--- src/rtl/irq_sequencer.sv ---
// irq_sequencer: synchronizes device flags into irqRq, tracks ION with one-instruction delay, and runs interrupt entry (save PC at VECTOR-1, jump to VECTOR)
//   in : CLK, RESETn (sync, active-low), dev_flag[8], dev_mask[8], ion_set, ion_clr, insn_end, pc[12], mem_ack
//   out: irqRq, ion, mem_req, mem_addr[12], mem_wdata[12], pc_load, pc_new[12], busy, irq_taken
module irq_sequencer #(
  parameter logic [11:0] VECTOR = 12'o0001
) (
  input  logic        CLK,
  input  logic        RESETn,
  input  logic [7:0]  dev_flag,
  input  logic [7:0]  dev_mask,
  input  logic        ion_set,
  input  logic        ion_clr,
  input  logic        insn_end,
  input  logic [11:0] pc,
  input  logic        mem_ack,
  output logic        irqRq,
  output logic        ion,
  output logic        mem_req,
  output logic [11:0] mem_addr,
  output logic [11:0] mem_wdata,
  output logic        pc_load,
  output logic [11:0] pc_new,
  output logic        busy,
  output logic        irq_taken
);
  typedef enum logic [1:0] {IDLE, SAVE, VEC, DONE} state_t;
  state_t state, state_n;
  logic [7:0] sync1, sync2;
  logic ion_pend;
  logic [11:0] save_pc;
  logic entry;
  // ion is registered, so an insn_end that promotes ion_pend cannot also start entry
  assign entry = state == IDLE && insn_end && ion && irqRq;
  always_ff @(posedge CLK)
    if (!RESETn) begin
      sync1 <= '0;
      sync2 <= '0;
      irqRq <= 1'b0;
      ion <= 1'b0;
      ion_pend <= 1'b0;
      save_pc <= '0;
      state <= IDLE;
    end else begin
      sync1 <= dev_flag;
      sync2 <= sync1;
      irqRq <= |(sync2 & dev_mask);
      state <= state_n;
      if (entry) save_pc <= pc;
      if (ion_clr) begin
        ion <= 1'b0;
        ion_pend <= 1'b0;
      end else if (entry) begin
        ion <= 1'b0;
        ion_pend <= ion_set;
      end else begin
        ion <= ion | (insn_end & ion_pend);
        ion_pend <= ion_set | (ion_pend & ~insn_end);
      end
    end
  always_comb begin
    state_n = entry ? SAVE : state == SAVE ? (mem_ack ? VEC : SAVE) : state == VEC ? DONE : IDLE;
    mem_req = state == SAVE;
    mem_addr = mem_req ? VECTOR - 12'd1 : '0;
    mem_wdata = mem_req ? save_pc : '0;
    pc_load = state == VEC;
    pc_new = pc_load ? VECTOR : '0;
    busy = state != IDLE;
    irq_taken = state == DONE;
  end
endmodule

--- config.mk ---
export PLATFORM = ihp-sg13g2
export DESIGN_NAME = irq_sequencer
export DESIGN_NICKNAME = d
export VERILOG_FILES = /design/src/rtl/irq_sequencer.sv
export SDC_FILE = /design/constraint.sdc
export NUM_CORES = 1
export LEC_CHECK = 0
export BUFFER_PORTS_ARGS = -buffer_cell sg13g2_buf_2
export CELL_PAD_IN_SITES_DETAIL_PLACEMENT = 1
export CELL_PAD_IN_SITES_GLOBAL_PLACEMENT = 1
export CORE_MARGIN = 30
export CORE_UTILIZATION = 40
export CTS_CLUSTER_SIZE = 5
export DETAILED_ROUTE_END_ITERATION = 16
export PLACE_DENSITY_LB_ADDON = 0.1
export SLEW_MARGIN = 20
export SYNTH_ARGS = -nofsm -noshare
export SYNTH_HDL_FRONTEND = slang
export SYNTH_SLANG_ARGS = --single-unit
--- constraint.sdc ---
create_clock -name CLK -period 1.9 [get_ports CLK]
set_input_delay 0.095 -clock CLK [delete_from_list [all_inputs] [get_ports CLK]]
set_output_delay 0.095 -clock CLK [all_outputs]
set_load 0.01 [all_outputs]
==> metrics <==
status finished, final reports clean; sequential cell area fraction in the yosys report 56.8%; Setup CP Type flop to flop; WP data arrival 1.27 ns; antenna violations before repair 0; Metal4 routed WL around 52 um; storage element area ~0.0016 sq mm; final setup fails 0; Unique masters post-synth 21; Clock transition at path regs 0.04 ns; total global routing track utilization 4.44%; Max-Slew Margin vs Limit 92.2%; clock tree buffer depth 2; share of post-route cells with drive strength above 1 25.6%; CTS-repair resized insts 0; critical path capture point type flop; Worst path slowest cell and4_1; placed insts 237; first-pass GRT wire length about 9.5 mm; Mapped Area approximately 0.0028 sq mm; CTS tree built; ANT cells 0; Cells after Synth approximately 160; Final Instance Count excl. Fillers about 260; static leakage 197 nW; Routed WL approximately 6.6 mm; routed wl Metal3 2.66 mm; hold path depth 2; post-DR vias/cell 4.23; io pins 76; pin count of the biggest net entering global routing 9; post-route minimum period 1.16 ns; CP startpoint kind flop; gpl congestion 0.556; Initial Utilization 40.8%; Slew @ Worst Pin 0.197 ns; worst skew pair latency 0.23 ns; grt total ovfl 0; Well Taps 0; final worst slack 0.741 ns; filler instances between 400 and 500; Sink Count 33; Req. time, crit path roughly 2 ns; Detailed Routing Iterations Pass 1 4; drt wl/cell 25.6 um; setup TNS 0 ns; Site Rows 22; Synth Area per Inst 18.2 sq um; Die H 144 um; via count around 1100; Syn-to-layout area delta 30.7%; Hold Vio Cnt, Final 0; max-fanout violation count 0; top fanout value on the critical path 7; Hold Path Class input port to flop; multi-input combinational cell area 904 sq um; max-slew violations 0; Routed Antenna Nets 0; FMAX 0.863 GHz; Max-cap violations 0; vias in the first global route 1212; peak supply drop between 2 and 3 mV; Tcrit/Tclk final a little over 60%; Metal2 Routed Length 3.88 mm; Cell Pwr Density 375 mW/mm^2; CORE AREA roughly 0.007 sq mm; Synth Warn # 1; H-tree Lvls 3; pre-CTS setup slack 0.736 ns; hpwl dp 5.59 mm; DR iter-0 viols 58; #FFs+latches synth 33; nets@finish approximately 290; Remaining DRCs 0; RSZ-0062 raised after global routing false; Die X between 100 and 150 um; Worst R2R Path Depth 4; Main synth FF type dfrbpq_1; Critical Path, Cell by Cell nor2_2, and4_1, buf_1, mux2_1; Num CTS Buffers 9; Die ar. 0.0208 sq mm; Port Buffers 52; CP max stage delay approximately 0.3 ns; Final Skew ~0.0036 ns; Clock Root Buffer buf_4
==> cells in the mapped netlist (2+ instances only) <==
| cell | number | area share [%] |
|---|---|---|
| buf_1 | 28 | 7.1 |
| mux2_1 | 9 | 5.7 |
| a22oi_1 | 4 | 1.5 |
| nand4_1 | 2 | 0.76 |
| nor2_1 | 2 | 0.51 |
| and2_1 | 54 | 17 |
| inv_1 | 4 | 0.76 |
| mux2_2 | 3 | 2.1 |
| buf_2 | 2 | 0.64 |
| dfrbpq_1 | 33 | 57 |
| a21oi_1 | 5 | 1.6 |
==> layout by cell type, fill, tap and decap left out, drive strengths merged <==
cell type	instances
inv	11
nand2b	1
a21oi	5
nor2	3
dlygate4sd3	5
nor3	1
tielo	23
nor2b	2
dfrbpq	33
a22oi	4
and2	54
buf	68
tiehi	33
and4	1
mux2	12
nand4	2
==> metal layers <==
layer   GRT usage [%]  part of all wire [%]  up-vias
Metal5              0                     0        -
Metal4              0                  0.79        0
Metal3           6.54                    40       11
Metal2           11.8                    59      443
Metal1              -                     -      638
==> cell families (layout without fill, tap and decap cells) <==
family	after synthesis	count (layout)	share of synthesized area, %
AND/OR/NAND/NOR	64	64	20.8
flip-flops	33	33	56.8
other	2	56	0.510
multiplexers	12	12	7.84
AO/OA/AOI/OAI	9	9	3.12
buffers and inverters	36	84	11.0
==> sequential cells by signal, indices dropped and copies added (netlist names) <==
register,flops
save_pc,12
ion,1
irqRq,1
sync1,8
ion_pend,1
sync2,8
state,2
==> worst paths after layout <==
| path | from | end | slack, ns |
|---|---|---|---|
| setup reg to reg | state[0] | save_pc[9] | 0.74 |
| hold reg to reg | sync1[4] | sync2[4] | 0.26 |
| hold / removal | dev_flag[5] | sync1[5] | 0.02 |
| setup / recovery | state[0] | save_pc[9] | 0.74 |
==> repair_timing <==
action                                  in CTS  in global routing
endpoints found under the setup margin       0                  0
hold endpoints to repair                     0                  5
setup buffers                                0                  0
hold buffers                                 0                  5
==> cell type report <==
class / instances / share of cell area [%]
flip-flops and latches: 33 / 43.4
clock buffers: 9 / 3.51
repair buffers: 64 / 16.2
inverters: 4 / 0.585
multi-input cells: 85 / 24.3
clock inverters: 7 / 1.02
tie cells: 56 / 10.9
==> per-stage QoR <==
| stage | hold slack, ns | total power [W] | util (%) | cell area, sq um |
|---|---|---|---|---|
| floorplan | 0.186 | 0.00102 | - | 3240 |
| global placement | 0.250 | 0.00104 | 49.7 | 3470 |
| detailed placement | 0.253 | 0.00104 | 49.7 | 3470 |
| CTS | 0.0126 | 0.00140 | 52.1 | 3640 |
| global route | 0.00135 | 0.00145 | 53.3 | 3720 |
| finish | 0.0208 | 0.00140 | 53.3 | 3720 |
==> worst max-delay path: cells and delay by family, from the launching register on <==
family / cells / cell delay, ns
AND/OR/NAND/NOR: 2 / 0.39
flip-flops: 1 / 0.21
buffers and inverters: 1 / 0.24
multiplexers: 1 / 0.20
==> where the power goes <==
part           internal (W)  switching, W
clock              0.000184      0.000170
sequential         0.000958    0.00000350
combinational     0.0000377     0.0000435
total               0.00118      0.000217
Note: power is estimated with default switching activity, not from simulation.
